`src/rtl/numlock_access_ctrl_if.sv`:
```
// Signal bundle between the pushbuttons, the number-lock FSM and the access controller.
// The controller takes the slave view; the button/lock side takes the master view.
interface numlock_access_ctrl_if;
    logic       btn_u;
    logic       btn_z;
    logic [3:0] lock_q;
    logic       lock_unlock;
    logic       lock_u;
    logic       lock_z;
    logic       lock_rst;
    logic       door_open;
    logic       locked_out;
    logic [2:0] fail_count;
    logic [2:0] ctrl_state;

    modport master (
        output btn_u, btn_z, lock_q, lock_unlock,
        input  lock_u, lock_z, lock_rst, door_open, locked_out, fail_count, ctrl_state
    );

    modport slave (
        input  btn_u, btn_z, lock_q, lock_unlock,
        output lock_u, lock_z, lock_rst, door_open, locked_out, fail_count, ctrl_state
    );
endinterface

```
`src/rtl/numlock_access_ctrl.sv`:
```
// Supervisory controller for the number lock: gates the U/Z buttons into the lock,
// counts consecutive failed entries and enforces a timed lockout after too many.
module numlock_access_ctrl #(
    parameter logic [3:0]  INITIAL_CODE = 4'b0000,
    parameter logic [3:0]  BAD_CODE     = 4'b1010,
    parameter int unsigned MAX_FAILS    = 3,
    parameter int unsigned ATTEMPT_TO   = 1000,
    parameter int unsigned LOCKOUT_CYC  = 5000
) (
    input logic                  clk,
    input logic                  rst,
    numlock_access_ctrl_if.slave bus
);

    localparam int unsigned AtW = (ATTEMPT_TO > 1) ? $clog2(ATTEMPT_TO) : 1;
    localparam int unsigned LoW = (LOCKOUT_CYC > 1) ? $clog2(LOCKOUT_CYC) : 1;

    localparam logic [AtW-1:0] AtLast  = AtW'(ATTEMPT_TO - 1);
    localparam logic [LoW-1:0] LoLast  = LoW'(LOCKOUT_CYC - 1);
    localparam logic [2:0]     FailMax = 3'(MAX_FAILS);

    typedef enum logic [2:0] {
        StReady   = 3'd0,
        StAttempt = 3'd1,
        StFailed  = 3'd2,
        StLockout = 3'd3,
        StOpen    = 3'd4,
        StWaitRel = 3'd5
    } state_e;

    state_e         state_q, state_d;
    logic [AtW-1:0] at_cnt_q, at_cnt_d;
    logic [LoW-1:0] lo_cnt_q, lo_cnt_d;
    logic [2:0]     fail_q, fail_d;
    logic [1:0]     btn_prev_q;

    logic       activity;
    logic       lock_idle;
    logic [2:0] fail_inc;
    logic       mask;

    assign activity  = {bus.btn_u, bus.btn_z} != btn_prev_q;
    assign lock_idle = (bus.lock_q == INITIAL_CODE);
    // Saturating increment so the count can never pass the lockout threshold
    assign fail_inc  = (fail_q >= FailMax) ? FailMax : fail_q + 3'd1;

    // State, timers, failure count and previous-button register
    always_ff @(posedge clk or posedge rst) begin
        if (rst) begin
            state_q    <= StReady;
            at_cnt_q   <= '0;
            lo_cnt_q   <= '0;
            fail_q     <= '0;
            btn_prev_q <= 2'b00;
        end else begin
            state_q    <= state_d;
            at_cnt_q   <= at_cnt_d;
            lo_cnt_q   <= lo_cnt_d;
            fail_q     <= fail_d;
            btn_prev_q <= {bus.btn_u, bus.btn_z};
        end
    end

    // Next-state, timer and failure-count logic
    always_comb begin
        state_d  = state_q;
        at_cnt_d = at_cnt_q;
        lo_cnt_d = lo_cnt_q;
        fail_d   = fail_q;
        case (state_q)
            StReady: begin
                if (!lock_idle) begin
                    state_d  = StAttempt;
                    at_cnt_d = '0;
                end
            end
            StAttempt: begin
                // Unlock beats a simultaneous BAD/timeout; BAD and timeout count once
                if (bus.lock_unlock) begin
                    state_d = StOpen;
                    fail_d  = '0;
                end else if (bus.lock_q == BAD_CODE || at_cnt_q == AtLast) begin
                    state_d = StFailed;
                end else if (lock_idle) begin
                    state_d = StReady;
                end else if (activity) begin
                    at_cnt_d = '0;
                end else if (at_cnt_q != AtLast) begin
                    at_cnt_d = at_cnt_q + AtW'(1);
                end
            end
            StFailed: begin
                fail_d = fail_inc;
                if (fail_inc == FailMax) begin
                    state_d  = StLockout;
                    lo_cnt_d = '0;
                end else begin
                    state_d = StWaitRel;
                end
            end
            StLockout: begin
                if (lo_cnt_q == LoLast) begin
                    state_d = StWaitRel;
                    fail_d  = '0;
                end else begin
                    lo_cnt_d = lo_cnt_q + LoW'(1);
                end
            end
            StOpen: begin
                if (!bus.lock_unlock) begin
                    state_d = StWaitRel;
                end
            end
            StWaitRel: begin
                if (!bus.btn_u && !bus.btn_z && lock_idle) begin
                    state_d = StReady;
                end
            end
            default: state_d = StReady;
        endcase
    end

    // Buttons are blocked whenever the lock is being reset, is open or awaits release
    assign mask = (state_q == StFailed) || (state_q == StLockout) ||
                  (state_q == StOpen)   || (state_q == StWaitRel);

    assign bus.lock_u     = bus.btn_u & ~mask;
    assign bus.lock_z     = bus.btn_z & ~mask;
    assign bus.lock_rst   = (state_q == StFailed) || (state_q == StLockout);
    assign bus.door_open  = (state_q == StOpen);
    assign bus.locked_out = (state_q == StLockout);
    assign bus.fail_count = fail_q;
    assign bus.ctrl_state = state_q;

endmodule

```
`src/flat_wrapper.sv`:
```
// flat-port wrapper written by rule: the top's interface ports become plain ports
module numlock_access_ctrl_flat 
#(
    parameter logic [3:0]  INITIAL_CODE = 4'b0000,
    parameter logic [3:0]  BAD_CODE     = 4'b1010,
    parameter int unsigned MAX_FAILS    = 3,
    parameter int unsigned ATTEMPT_TO   = 1000,
    parameter int unsigned LOCKOUT_CYC  = 5000
)
  (clk, rst, bus_btn_u, bus_btn_z, bus_lock_q, bus_lock_unlock, bus_lock_u, bus_lock_z, bus_lock_rst, bus_door_open, bus_locked_out, bus_fail_count, bus_ctrl_state);
  numlock_access_ctrl_if bus_i ();
  input logic clk;
  input logic rst;
  input wire logic [$bits(bus_i.btn_u)-1:0] bus_btn_u;
  input wire logic [$bits(bus_i.btn_z)-1:0] bus_btn_z;
  input wire logic [$bits(bus_i.lock_q)-1:0] bus_lock_q;
  input wire logic [$bits(bus_i.lock_unlock)-1:0] bus_lock_unlock;
  output wire logic [$bits(bus_i.lock_u)-1:0] bus_lock_u;
  output wire logic [$bits(bus_i.lock_z)-1:0] bus_lock_z;
  output wire logic [$bits(bus_i.lock_rst)-1:0] bus_lock_rst;
  output wire logic [$bits(bus_i.door_open)-1:0] bus_door_open;
  output wire logic [$bits(bus_i.locked_out)-1:0] bus_locked_out;
  output wire logic [$bits(bus_i.fail_count)-1:0] bus_fail_count;
  output wire logic [$bits(bus_i.ctrl_state)-1:0] bus_ctrl_state;
  assign bus_i.btn_u = bus_btn_u;
  assign bus_i.btn_z = bus_btn_z;
  assign bus_i.lock_q = bus_lock_q;
  assign bus_i.lock_unlock = bus_lock_unlock;
  assign bus_lock_u = bus_i.lock_u;
  assign bus_lock_z = bus_i.lock_z;
  assign bus_lock_rst = bus_i.lock_rst;
  assign bus_door_open = bus_i.door_open;
  assign bus_locked_out = bus_i.locked_out;
  assign bus_fail_count = bus_i.fail_count;
  assign bus_ctrl_state = bus_i.ctrl_state;
  numlock_access_ctrl #(.INITIAL_CODE(INITIAL_CODE), .BAD_CODE(BAD_CODE), .MAX_FAILS(MAX_FAILS), .ATTEMPT_TO(ATTEMPT_TO), .LOCKOUT_CYC(LOCKOUT_CYC)) u_core (.clk(clk), .rst(rst), .bus(bus_i));
endmodule
```
`config.mk`:
```
export PLATFORM = ihp-sg13g2
export DESIGN_NAME = numlock_access_ctrl_flat
export DESIGN_NICKNAME = d
export VERILOG_FILES = /design/src/rtl/numlock_access_ctrl_if.sv /design/src/rtl/numlock_access_ctrl.sv /design/src/flat_wrapper.sv
export SDC_FILE = /design/constraint.sdc
export NUM_CORES = 1
export LEC_CHECK = 0
export ABC_AREA = 1
export BUFFER_PORTS_ARGS = -buffer_cell sg13g2_buf_2
export CORE_MARGIN = 22
export CORE_UTILIZATION = 40
export DETAILED_ROUTE_END_ITERATION = 8
export GPL_ROUTABILITY_DRIVEN = 1
export HOLD_SLACK_MARGIN = 0.06
export PLACE_DENSITY = 0.61
export REMOVE_ABC_BUFFERS = 1
export SETUP_SLACK_MARGIN = 0.02
export SLEW_MARGIN = 25
export SYNTH_ARGS = -nofsm -noshare
export SYNTH_HDL_FRONTEND = slang
export SYNTH_SLANG_ARGS = --single-unit
```
`constraint.sdc`:
```
create_clock -name clk -period 1.1 [get_ports clk]
set_clock_uncertainty 0.1 [all_clocks]
set_input_delay 0.165 -clock clk [delete_from_list [all_inputs] [get_ports clk]]
set_output_delay 0.165 -clock clk [all_outputs]
set_load 0.005 [all_outputs]
```
==> results.json, run 1 <==
{
  "tightestPinTransition_ns": 0.235,
  "cts_num_sinks": 30,
  "first_pass_iters": 4,
  "crit_required_ns": 1.09,
  "fp.dieH_um": 133,
  "num_vias": 1890,
  "p_leak_nw": 211,
  "fin_crit_sh_pct": 107,
  "ys_warn_count": 1,
  "nets": 382,
  "wl_metal3_um": 2700,
  "final_common_cell": "buf_1",
  "ys_ff_latch": 30,
  "via_per_inst": 5.07,
  "p_sw_w": 0.000892,
  "p_comb_share_pct": 33.6,
  "core_area_sq_mm": 0.00768,
  "synth_cells": 231,
  "cp_cell_sequence": "buf_2 > nand2_2 > nor2_2 > nand3_1 > nor3_2 > buf_1 > nand2b_1 > nand3_1 > o21ai_1",
  "syn2layout_area_growth_pct": 51.8,
  "wl_metal4_um": 198,
  "status": "finished with violations",
  "postPlaceCellArea_sq_mm": 0.00399,
  "hold_viol": 0,
  "nWellTaps": 0,
  "final_cell_area_sq_mm": 0.00478,
  "clockBufferDepth": 2,
  "gp_congestion": 0.493,
  "total_power_w": 0.00343,
  "row_count": 23,
  "internal_power_w": 0.00254,
  "synth_area_sq_mm": 0.00315,
  "start_util_pct": 41.0,
  "setup_ws_ns": -0.0785,
  "cts_buffers": 9,
  "whs_ns": 0.152,
  "slew_headroom_pct": 90.6,
  "overflow": 0,
  "rsz0062_at_grt": "yes",
  "wl_metal2_um": 3710,
  "drv_fanout": 0,
  "drt_iter0_drc": 102,
  "crit_path_end_kind": "flip-flop",
  "post_drt_wl_per_cell_um": 17.7,
  "drc": 0,
  "grtUsageTotal_pct": 5.35,
  "grt_pass1_wl_um": 10600,
  "postRouteWirelength_um": 6610,
  "portBuffers": 18,
  "antenna_found_initial": 0,
  "violations": "setup timing",
  "dpl.hpwl_um": 4620,
  "fill_cells": 419,
  "die_w_um": 133,
  "drive_gt1_share_pct": 31.9,
  "fin_crit_ns": 1.18,
  "critPathKind": "flip-flop to flip-flop",
  "synth.top_cell.area_share_pct": 46.6,
  "cts_tree": "built",
  "swShare_pct": 26.0,
  "clk_pin_slew_ns": 0.04,
  "crit_family": "simple AND/OR/NAND/NOR gates",
  "syn_avg_cell_area_sq_um": 13.6,
  "cap_violations": 0,
  "worstSetupStartpointType": "flip-flop",
  "ant_nets": 0,
  "yosys-top-cells-area": "dfrbpq_1, nand2_1, nand3_1, o21ai_1, inv_1",
  "cpMaxStageDelayCell": "dfrbpq_2",
  "drv_slew": 0,
  "setup_violations": 28,
  "ys_seq_area_share_pct": 46.6,
  "power_density_mw_per_mm2": 717,
  "dieArea_sq_mm": 0.0176,
  "clockPowerShare_pct": 16.6,
  "diodes": 0,
  "cp_data_arrival_time_ns": 1.17,
  "grt_pass1_vias": 1882,
  "crit_buf_inv": 2,
  "ir_drop_uv": 8930,
  "fmax_mhz": 849,
  "synthDistinctLibCells": 26,
  "htree_num_levels": 3,
  "crit_top_cell": "nand3_1",
  "worstPathMaxFanout": 4,
  "grt_max_degree": 9,
  "p_seq_share_pct": 49.8,
  "hp-class": "primary input to async pin",
  "final_cell_mix": "buf_1, inv_1, buf_2",
  "highest_layer": "Metal4",
  "ios": 20,
  "clk_latency_ns": 0.22,
  "synth_top_area_cell": "dfrbpq_1",
  "cpPeakStageDelay_ns": 0.19,
  "cts_root_buffer": "buf_4",
  "fin_setup_tns_ns": -0.986
}
[worst paths after layout]
check,from,end,slack [ns],cells past startpoint
worst max-delay path,u_core.lo_cnt_q[6]$_DFFE_PP0P_,u_core.lo_cnt_q[10]$_DFFE_PP0P_,-0.08,9
worst min-delay path,rst,u_core.at_cnt_q[7]$_DFFE_PP0P_,0.15,2
worst max register to register,u_core.lo_cnt_q[6]$_DFFE_PP0P_,u_core.lo_cnt_q[10]$_DFFE_PP0P_,-0.08,9
worst min register to register,u_core.bus.fail_count[0]$_DFFE_PP0P_,u_core.bus.fail_count[0]$_DFFE_PP0P_,0.22,2
max in group asynchronous,rst,u_core.at_cnt_q[3]$_DFFE_PP0P_,0.44,3
min in group clk,bus_lock_unlock,u_core.bus.ctrl_state[0]$_DFFE_PP0P_,0.16,4
[metrics by stage]
| step | setup slack (ns) | util, % | instances |
|---|---|---|---|
| 5_1_grt | -0.175 | 62.3 | 373 |
| 4_1_cts | -0.0558 | 59.3 | 368 |
| 2_1_floorplan | -0.252 | - | 227 |
| 3_5_place_dp | -0.155 | 52.0 | 333 |
| 3_3_place_gp | -0.106 | 52.0 | 333 |
| 6_report | -0.0785 | 62.3 | 373 |
[sequential cells by signal (all words and copies together), names as in the netlist]
signal,cells
u_core.lo_cnt_q,13
u_core.at_cnt_q,10
u_core.bus.ctrl_state,3
u_core.btn_prev_q,2
u_core.bus.fail_count,2
[final cells by class]
class | count | area [sq um] | share of cell area [%]
timing repair buffer | 135 | 1340 | 27.9
inverter | 38 | 252 | 5.27
tie | 1 | 7.26 | 0.152
sequential | 30 | 1480 | 30.9
multi-input combinational | 158 | 1570 | 32.8
clock inverter | 2 | 10.9 | 0.228
clock buffer | 9 | 131 | 2.73
[timing repair]
item	4_1_cts	5_1_grt
resized for setup	50	35
hold endpoints to repair	2	0
hold buffers	2	0
setup buffers	22	6
endpoints found under the setup margin	31	32
cloned	0	0
pin swaps	12	13
[worst register-to-register path: stages (launching register included)]
cell and delay [ns]:
dfrbpq_2 0.19, buf_2 0.08, nand2_2 0.05, nor2_2 0.07, nand3_1 0.11, nor3_2 0.15
buf_1 0.12, nand2b_1 0.07, nand3_1 0.07, o21ai_1 0.04
[Yosys cell counts]
| cell | number |
|---|---|
| nand2_1 | 41 |
| inv_1 | 35 |
| dfrbpq_1 | 30 |
| nand3_1 | 25 |
| o21ai_1 | 22 |
| nor2_1 | 17 |
| a21oi_1 | 16 |
| nand2b_1 | 7 |
| nor3_1 | 5 |
| xnor2_1 | 5 |
| nand4_1 | 4 |
| nor2_2 | 3 |
| nor2b_1 | 3 |
| buf_4 | 2 |
| inv_2 | 2 |
| nand3b_1 | 2 |
| nor2b_2 | 2 |
| nor3_2 | 2 |
| a21o_1 | 1 |
| a21oi_2 | 1 |
| buf_1 | 1 |
| buf_2 | 1 |
| inv_4 | 1 |
| nand2_2 | 1 |
| nand2b_2 | 1 |
| tielo | 1 |
[power groups by stage]
| stage | clock, W | sequential, W | combinational [W] |
|---|---|---|---|
| after global routing | 0.000628 | 0.00172 | 0.00125 |
| after CTS | 0.000581 | 0.00170 | 0.00101 |
| after global placement | 0 | 0.00172 | 0.000789 |
| after detailed placement | 0 | 0.00171 | 0.000799 |
| final | 0.000569 | 0.00171 | 0.00115 |
| after floorplan | 0 | 0.00173 | 0.000378 |
[cell families after synthesis]
family | after synthesis | share of synthesized area, %
xor gates and xnor gates | 5 | 2.30
other | 1 | 0.230
and+or+nand+nor | 113 | 30.7
AOI/OAI and AO/OA | 40 | 11.8
buffers and inverters | 42 | 8.29
DFF | 30 | 46.6
[metal layers]
metal	track usage [%]	vias up
Metal3	8.06	34
Metal1	-	1060
Metal5	0	-
Metal2	14.0	796
Metal4	0	0
No activity file was read; power rests on OpenSTA's default activity.
==> run 2: changes to the inputs <==
--- a/config.mk
+++ b/config.mk
@@ -13,5 +13,5 @@
 export GPL_ROUTABILITY_DRIVEN = 1
 export HOLD_SLACK_MARGIN = 0.06
-export PLACE_DENSITY = 0.61
+export PLACE_DENSITY = 0.59
 export REMOVE_ABC_BUFFERS = 1
 export SETUP_SLACK_MARGIN = 0.02
==> constraint.sdc (replaced) <==
create_clock -name clk -period 1.4 [get_ports clk]
set_clock_uncertainty 0.1 [all_clocks]
set_input_delay 0 -clock clk [delete_from_list [all_inputs] [get_ports clk]]
set_output_delay 0 -clock clk [all_outputs]
set_load 0.005 [all_outputs]
==> run 2 against run 1 <==
  * The flow now finishes without violations
  * First-iteration DRC count up 9.8%
  * Combinational power down 58%
  * Sequential power decreased by 20%
  * Wire length is 17% lower
  * Design area fell by 23%
  * Critical path depth is 2 higher
  * Flip-flop and latch count did not move
  * Critical endpoint is now u_core.lo_cnt_q[8]$_DFFE_PP0P_
  * Highest routed layer unchanged
==> results.json, run 2 (synthesis results as in run 1) <==
{
  "status": "complete, no violations",
  "cap_violations": 0,
  "p_leak_nw": 260,
  "grt_max_degree": 9,
  "overflow": 0,
  "slew_headroom_pct": 91.3,
  "setup_ws_ns": 0.120,
  "final_cell_area_sq_mm": 0.00368,
  "worstSetupStartpointType": "flip-flop",
  "crit_top_cell": "nor2_2",
  "grt_pass1_wl_um": 8820,
  "htree_num_levels": 3,
  "drive_gt1_share_pct": 17.1,
  "die_w_um": 133,
  "cts_tree": "built",
  "clk_pin_slew_ns": 0.04,
  "antenna_found_initial": 0,
  "clockBufferDepth": 2,
  "via_per_inst": 5.57,
  "cts_root_buffer": "buf_4",
  "start_util_pct": 41.0,
  "grt_pass1_vias": 1543,
  "drc": 0,
  "p_sw_w": 0.000572,
  "cpMaxStageDelayCell": "dfrbpq_1",
  "critPathKind": "flip-flop to flip-flop",
  "grtUsageTotal_pct": 4.66,
  "ant_nets": 0,
  "total_power_w": 0.00230,
  "portBuffers": 18,
  "gp_congestion": 0.502,
  "core_area_sq_mm": 0.00768,
  "worstPathMaxFanout": 6,
  "setup_violations": 0,
  "crit_family": "buffers and inverters",
  "drv_slew": 0,
  "dieArea_sq_mm": 0.0176,
  "rsz0062_at_grt": "yes",
  "fin_crit_ns": 1.28,
  "clockPowerShare_pct": 19.5,
  "final_cell_mix": "nand2_1, inv_1, dfrbpq_1, nand3_1, o21ai_1",
  "postRouteWirelength_um": 5490,
  "drt_iter0_drc": 112,
  "hold_viol": 0,
  "power_density_mw_per_mm2": 624,
  "syn2layout_area_growth_pct": 16.8,
  "clk_latency_ns": 0.22,
  "fmax_mhz": 781,
  "cp_data_arrival_time_ns": 1.28,
  "globalRoutemetal3Util_pct": 6.98,
  "swShare_pct": 24.9,
  "diodes": 0,
  "cp_cell_sequence": "inv_2 > nor2_2 > inv_1 > nor2_2 > inv_2 > a21oi_2 > nor2_2 > inv_4 > buf_1 > nand3b_1 > o21ai_1",
  "grt_use_metal4_pct": 0,
  "dpl.hpwl_um": 4210,
  "cpPeakStageDelay_ns": 0.21,
  "tightestPinTransition_ns": 0.218,
  "p_seq_share_pct": 59.2,
  "fin_setup_tns_ns": 0,
  "row_count": 23,
  "post_drt_wl_per_cell_um": 19.5,
  "dp_worst_setup_slack_ns": 0.0784,
  "fill_cells": 483,
  "internal_power_w": 0.00173,
  "ios": 20,
  "cts_buffers": 9,
  "nets": 290,
  "first_pass_iters": 4,
  "largest_register_ffs": 13,
  "postPlaceCellArea_sq_mm": 0.00339,
  "p_comb_share_pct": 21.3,
  "cts_num_sinks": 30,
  "top_register": "u_core.lo_cnt_q",
  "crit_buf_inv": 5,
  "use_metal2_pct": 12.3,
  "num_vias": 1564,
  "crit_path_end_kind": "flip-flop",
  "crit_required_ns": 1.40,
  "fp.dieH_um": 133,
  "grt_most_used_layer": "Metal2",
  "final_common_cell": "nand2_1",
  "drv_fanout": 0,
  "ir_drop_uv": 6430,
  "hp-class": "primary input to flip-flop",
  "fin_crit_sh_pct": 91.4,
  "nWellTaps": 0
}
==> run 2: layout make-up <==
type,count,area (sq um),area share [%]
Sequential cell,30,1470,40.0
Multi-Input combinational cell,158,1440,39.2
Timing Repair Buffer,43,401,10.9
Inverter,38,218,5.92
Clock buffer,9,131,3.55
Clock inverter,2,10.9,0.296
Tie cell,1,7.26,0.197
==> run 2: final timing paths <==
path / cells past startpoint / slack (ns) / to / start
setup / recovery: 11 / 0.12 / u_core.lo_cnt_q[8]$_DFFE_PP0P_ / u_core.bus.ctrl_state[1]$_DFFE_PP0P_
hold / removal: 6 / 0.12 / u_core.bus.ctrl_state[0]$_DFFE_PP0P_ / bus_lock_q[1]
max in group asynchronous: 4 / 0.52 / u_core.lo_cnt_q[4]$_DFFE_PP0P_ / rst
setup reg to reg: 11 / 0.12 / u_core.lo_cnt_q[8]$_DFFE_PP0P_ / u_core.bus.ctrl_state[1]$_DFFE_PP0P_
hold reg to reg: 2 / 0.20 / u_core.at_cnt_q[6]$_DFFE_PP0P_ / u_core.at_cnt_q[6]$_DFFE_PP0P_
min in group asynchronous: 3 / 0.39 / u_core.lo_cnt_q[3]$_DFFE_PP0P_ / rst
==> run 2: power by group through the flow <==
stage / sequential, W / combinational [W] / clock (W)
3_3_place_gp: 0.00137 / 0.000471 / 0
4_1_cts: 0.00135 / 0.000480 / 0.000464
2_1_floorplan: 0.00136 / 0.000297 / 0
5_1_grt: 0.00137 / 0.000556 / 0.000504
3_5_place_dp: 0.00137 / 0.000466 / 0
6_report: 0.00136 / 0.000488 / 0.000448
==> run 2: tightest hold or removal path, stage by stage <==
cell and delay, ns:
buf_2 0.06, nor2_1 0.03, nand3_1 0.07, nor3_2 0.05, a21oi_1 0.06, nor2b_1 0.10
==> run 2: per-layer routing <==
metal,wire length (um),share of wire (%)
Metal2,3050,55
Metal3,2350,43
Metal4,101,1.8
Metal5,0,0
==> run 2: through the flow <==
| step | hold WS (ns) | utilization [%] | instances |
|---|---|---|---|
| 6_report | 0.124 | 47.9 | 281 |
| 5_1_grt | 0.157 | 47.9 | 281 |
| 4_1_cts | 0.126 | 47.3 | 279 |
| 3_5_place_dp | 0.0193 | 44.2 | 262 |
| 3_3_place_gp | 0.0183 | 44.2 | 262 |
| 2_1_floorplan | -0.0678 | - | 227 |
==> run 2: timing repair <==
| item | 4_1_cts | 5_1_grt |
|---|---|---|
| hold endpoints to repair | 9 | 0 |
| gates resized for setup | 0 | 7 |
| hold buffers | 6 | 0 |
| setup buffers | 0 | 2 |
| endpoints found under the setup margin | 0 | 17 |
==> run 3: changes to the inputs <==
- ABC_AREA: 1 -> unset
==> run 3 against run 2 <==
  * Core utilization up 1.1 points
  * Combinational power down 32%
  * Hold slack worse by 0.023 ns
  * Maximum frequency up 0.55%
  * Setup slack better by 0.0070 ns
  * First-iteration DRC count down 46%
  * Synthesized cell count down 17%
  * Global-route usage up 0.088 points
  * Critical endpoint is now u_core.at_cnt_q[5]$_DFFE_PP0P_
  * Largest cell class unchanged
==> results.json, run 3 <==
{
  "worstSetupStartpointType": "flip-flop",
  "drv_slew": 0,
  "ir_drop_uv": 4510,
  "tightestPinTransition_ns": 0.247,
  "grt_most_used_layer": "Metal2",
  "p_leak_nw": 245,
  "clockPowerShare_pct": 21.9,
  "dieArea_sq_mm": 0.0172,
  "worstPathMaxFanout": 7,
  "core_area_sq_mm": 0.00722,
  "p_comb_share_pct": 16.3,
  "wl_metal3_um": 2160,
  "cts_num_sinks": 30,
  "dpl.hpwl_um": 4110,
  "drt_iter0_drc": 60,
  "synth_commonest_cells": "dfrbpq_1, nor2_1, o21ai_1",
  "clockBufferDepth": 2,
  "crit_path_end_kind": "flip-flop",
  "fmax_mhz": 786,
  "htree_num_levels": 3,
  "ios": 20,
  "synth.most_common_cell": "dfrbpq_1",
  "synth_area_sq_mm": 0.00303,
  "use_metal2_pct": 12.9,
  "cts_buffers": 9,
  "portBuffers": 18,
  "wl_metal4_um": 66,
  "syn_avg_cell_area_sq_um": 15.9,
  "total_power_w": 0.00203,
  "critPathKind": "flip-flop to flip-flop",
  "cap_violations": 0,
  "yosys-top-cells-area": "dfrbpq_1, o21ai_1, nor2_1, a21oi_1, xnor2_1",
  "via_per_inst": 6.08,
  "p_sw_w": 0.000416,
  "postRouteWirelength_um": 5570,
  "fill_cells": 434,
  "grt_max_degree": 9,
  "ys_warn_count": 1,
  "diodes": 0,
  "clk_latency_ns": 0.22,
  "crit_required_ns": 1.40,
  "fp.dieH_um": 131,
  "hold_viol": 0,
  "clk_pin_slew_ns": 0.04,
  "globalRoutemetal3Util_pct": 6.88,
  "start_util_pct": 42.0,
  "drc": 0,
  "nets": 251,
  "ys_seq_area_share_pct": 48.4,
  "final_cell_mix": "dfrbpq_1, nor2_1, o21ai_1, buf_1, buf_2",
  "antenna_found_initial": 0,
  "rsz0062_at_grt": "no",
  "synthDistinctLibCells": 30,
  "grt_use_metal4_pct": 0,
  "hp-class": "primary input to flip-flop",
  "ys.flop_type": "dfrbpq_1",
  "grtUsageTotal_pct": 4.75,
  "row_count": 22,
  "die_w_um": 131,
  "p_seq_share_pct": 61.8,
  "setup_violations": 0,
  "grt_pass1_vias": 1476,
  "drive_gt1_share_pct": 14.5,
  "post_drt_wl_per_cell_um": 23.0,
  "first_pass_iters": 4,
  "drv_fanout": 0,
  "slew_headroom_pct": 90.2,
  "fin_crit_ns": 1.27,
  "setup_ws_ns": 0.127,
  "internal_power_w": 0.00162,
  "synth_top_area_cell": "dfrbpq_1",
  "cts_root_buffer": "buf_4",
  "dp_worst_setup_slack_ns": 0.114,
  "fin_crit_sh_pct": 90.9,
  "cts_tree": "built",
  "overflow": 0,
  "synth.top_cell.area_share_pct": 48.4,
  "nWellTaps": 0,
  "top_register": "u_core.lo_cnt_q",
  "synth_cells": 191,
  "status": "complete, no violations",
  "ant_nets": 0,
  "ys_ff_latch": 30,
  "power_density_mw_per_mm2": 574,
  "syn2layout_area_growth_pct": 16.8,
  "num_vias": 1472,
  "final_common_cell": "dfrbpq_1",
  "wl_metal2_um": 3330,
  "largest_register_ffs": 13,
  "gp_congestion": 0.470,
  "swShare_pct": 20.5,
  "cp_data_arrival_time_ns": 1.28,
  "grt_pass1_wl_um": 9040
}
==> run 3: changes by cell type after synthesis, moves of 3 or more <==
| cell | previous run | this run |
|---|---|---|
| buf_1 | 1 | 4 |
| and2_1 | 0 | 6 |
| and4_1 | 0 | 4 |
| nand3_1 | 25 | 7 |
| a22oi_1 | 0 | 3 |
| inv_1 | 35 | 8 |
| nor2_1 | 17 | 25 |
| nor3_1 | 5 | 8 |
| xor2_1 | 0 | 7 |
| a21oi_1 | 16 | 12 |
| and3_1 | 0 | 4 |
| nand2_1 | 41 | 8 |
==> run 3: power groups by stage <==
stage | Sequential, W | Clock [W] | Combinational (W)
floorplan | 0.00129 | 0 | 0.000148
global placement | 0.00127 | 0 | 0.000313
detailed placement | 0.00127 | 0 | 0.000318
CTS | 0.00126 | 0.000466 | 0.000328
global route | 0.00126 | 0.000496 | 0.000372
finish | 0.00126 | 0.000446 | 0.000332
==> run 3: per-layer routing <==
metal	vias to the layer above	share of wire, %
Metal1	781	-
Metal2	671	60
Metal3	20	39
Metal4	0	1.2
Metal5	-	0
==> run 3: kinds of logic (layout without fill, tap and decap cells) <==
| kind of cell | count (synthesis) | in the layout | synth area share [%] |
|---|---|---|---|
| other | 1 | 1 | 0.239 |
| AOI/OAI and AO/OA | 39 | 39 | 12.2 |
| muxes | 1 | 1 | 0.598 |
| DFF | 30 | 30 | 48.4 |
| xor gates and xnor gates | 14 | 14 | 6.70 |
| and+or+nand+nor | 90 | 90 | 27.8 |
| buffers and inverters | 16 | 67 | 4.07 |
==> run 3: stage by stage <==
stage	cells	TNS, ns	util [%]	area (sq um)	hold WS (ns)
after floorplan	183	-0.0933	-	2950	-0.0678
after global placement	224	0	45.6	3290	0.0230
after detailed placement	224	0	45.6	3290	0.0243
after CTS	241	0	48.9	3530	0.0809
after global routing	242	0	49.0	3540	0.123
final	242	0	49.0	3540	0.102
==> run 3: final timing paths <==
path / to / depth (start not counted) / slack [ns] / from
max: u_core.at_cnt_q[5]$_DFFE_PP0P_ / 6 / 0.13 / u_core.at_cnt_q[5]$_DFFE_PP0P_
min: u_core.bus.ctrl_state[0]$_DFFE_PP0P_ / 5 / 0.10 / bus_lock_q[1]
max reg2reg: u_core.at_cnt_q[5]$_DFFE_PP0P_ / 6 / 0.13 / u_core.at_cnt_q[5]$_DFFE_PP0P_
min reg2reg: u_core.bus.fail_count[1]$_DFFE_PP0P_ / 2 / 0.21 / u_core.bus.fail_count[1]$_DFFE_PP0P_
max in group asynchronous: u_core.at_cnt_q[0]$_DFFE_PP0P_ / 4 / 0.51 / rst
min in group asynchronous: u_core.lo_cnt_q[7]$_DFFE_PP0P_ / 3 / 0.40 / rst
==> run 3: cell type report <==
cell class	instances	area (sq um)	share of cell area (%)
clock buffers	9	131	3.69
clock inverters	2	10.9	0.307
inverters	8	43.5	1.23
multi-input cells	144	1440	40.5
flip-flops and latches	30	1470	41.5
tie cells	1	7.26	0.205
repair buffers	48	446	12.6
==> run 3: worst max-delay path: stages (launching register included) <==
cell and delay, ns:
dfrbpq_1 0.25, and4_1 0.17, nand4_1 0.14, a22oi_1 0.15, or2_2 0.16, buf_4 0.12, o21ai_1 0.07
==> run 3: repair_timing <==
| item | 4_1_cts | 5_1_grt |
|---|---|---|
| setup buffers | 0 | 1 |
| endpoints found under the hold margin | 10 | 0 |
| gates resized for setup | 0 | 3 |
| setup endpoints to repair | 0 | 8 |
| hold buffers | 6 | 0 |
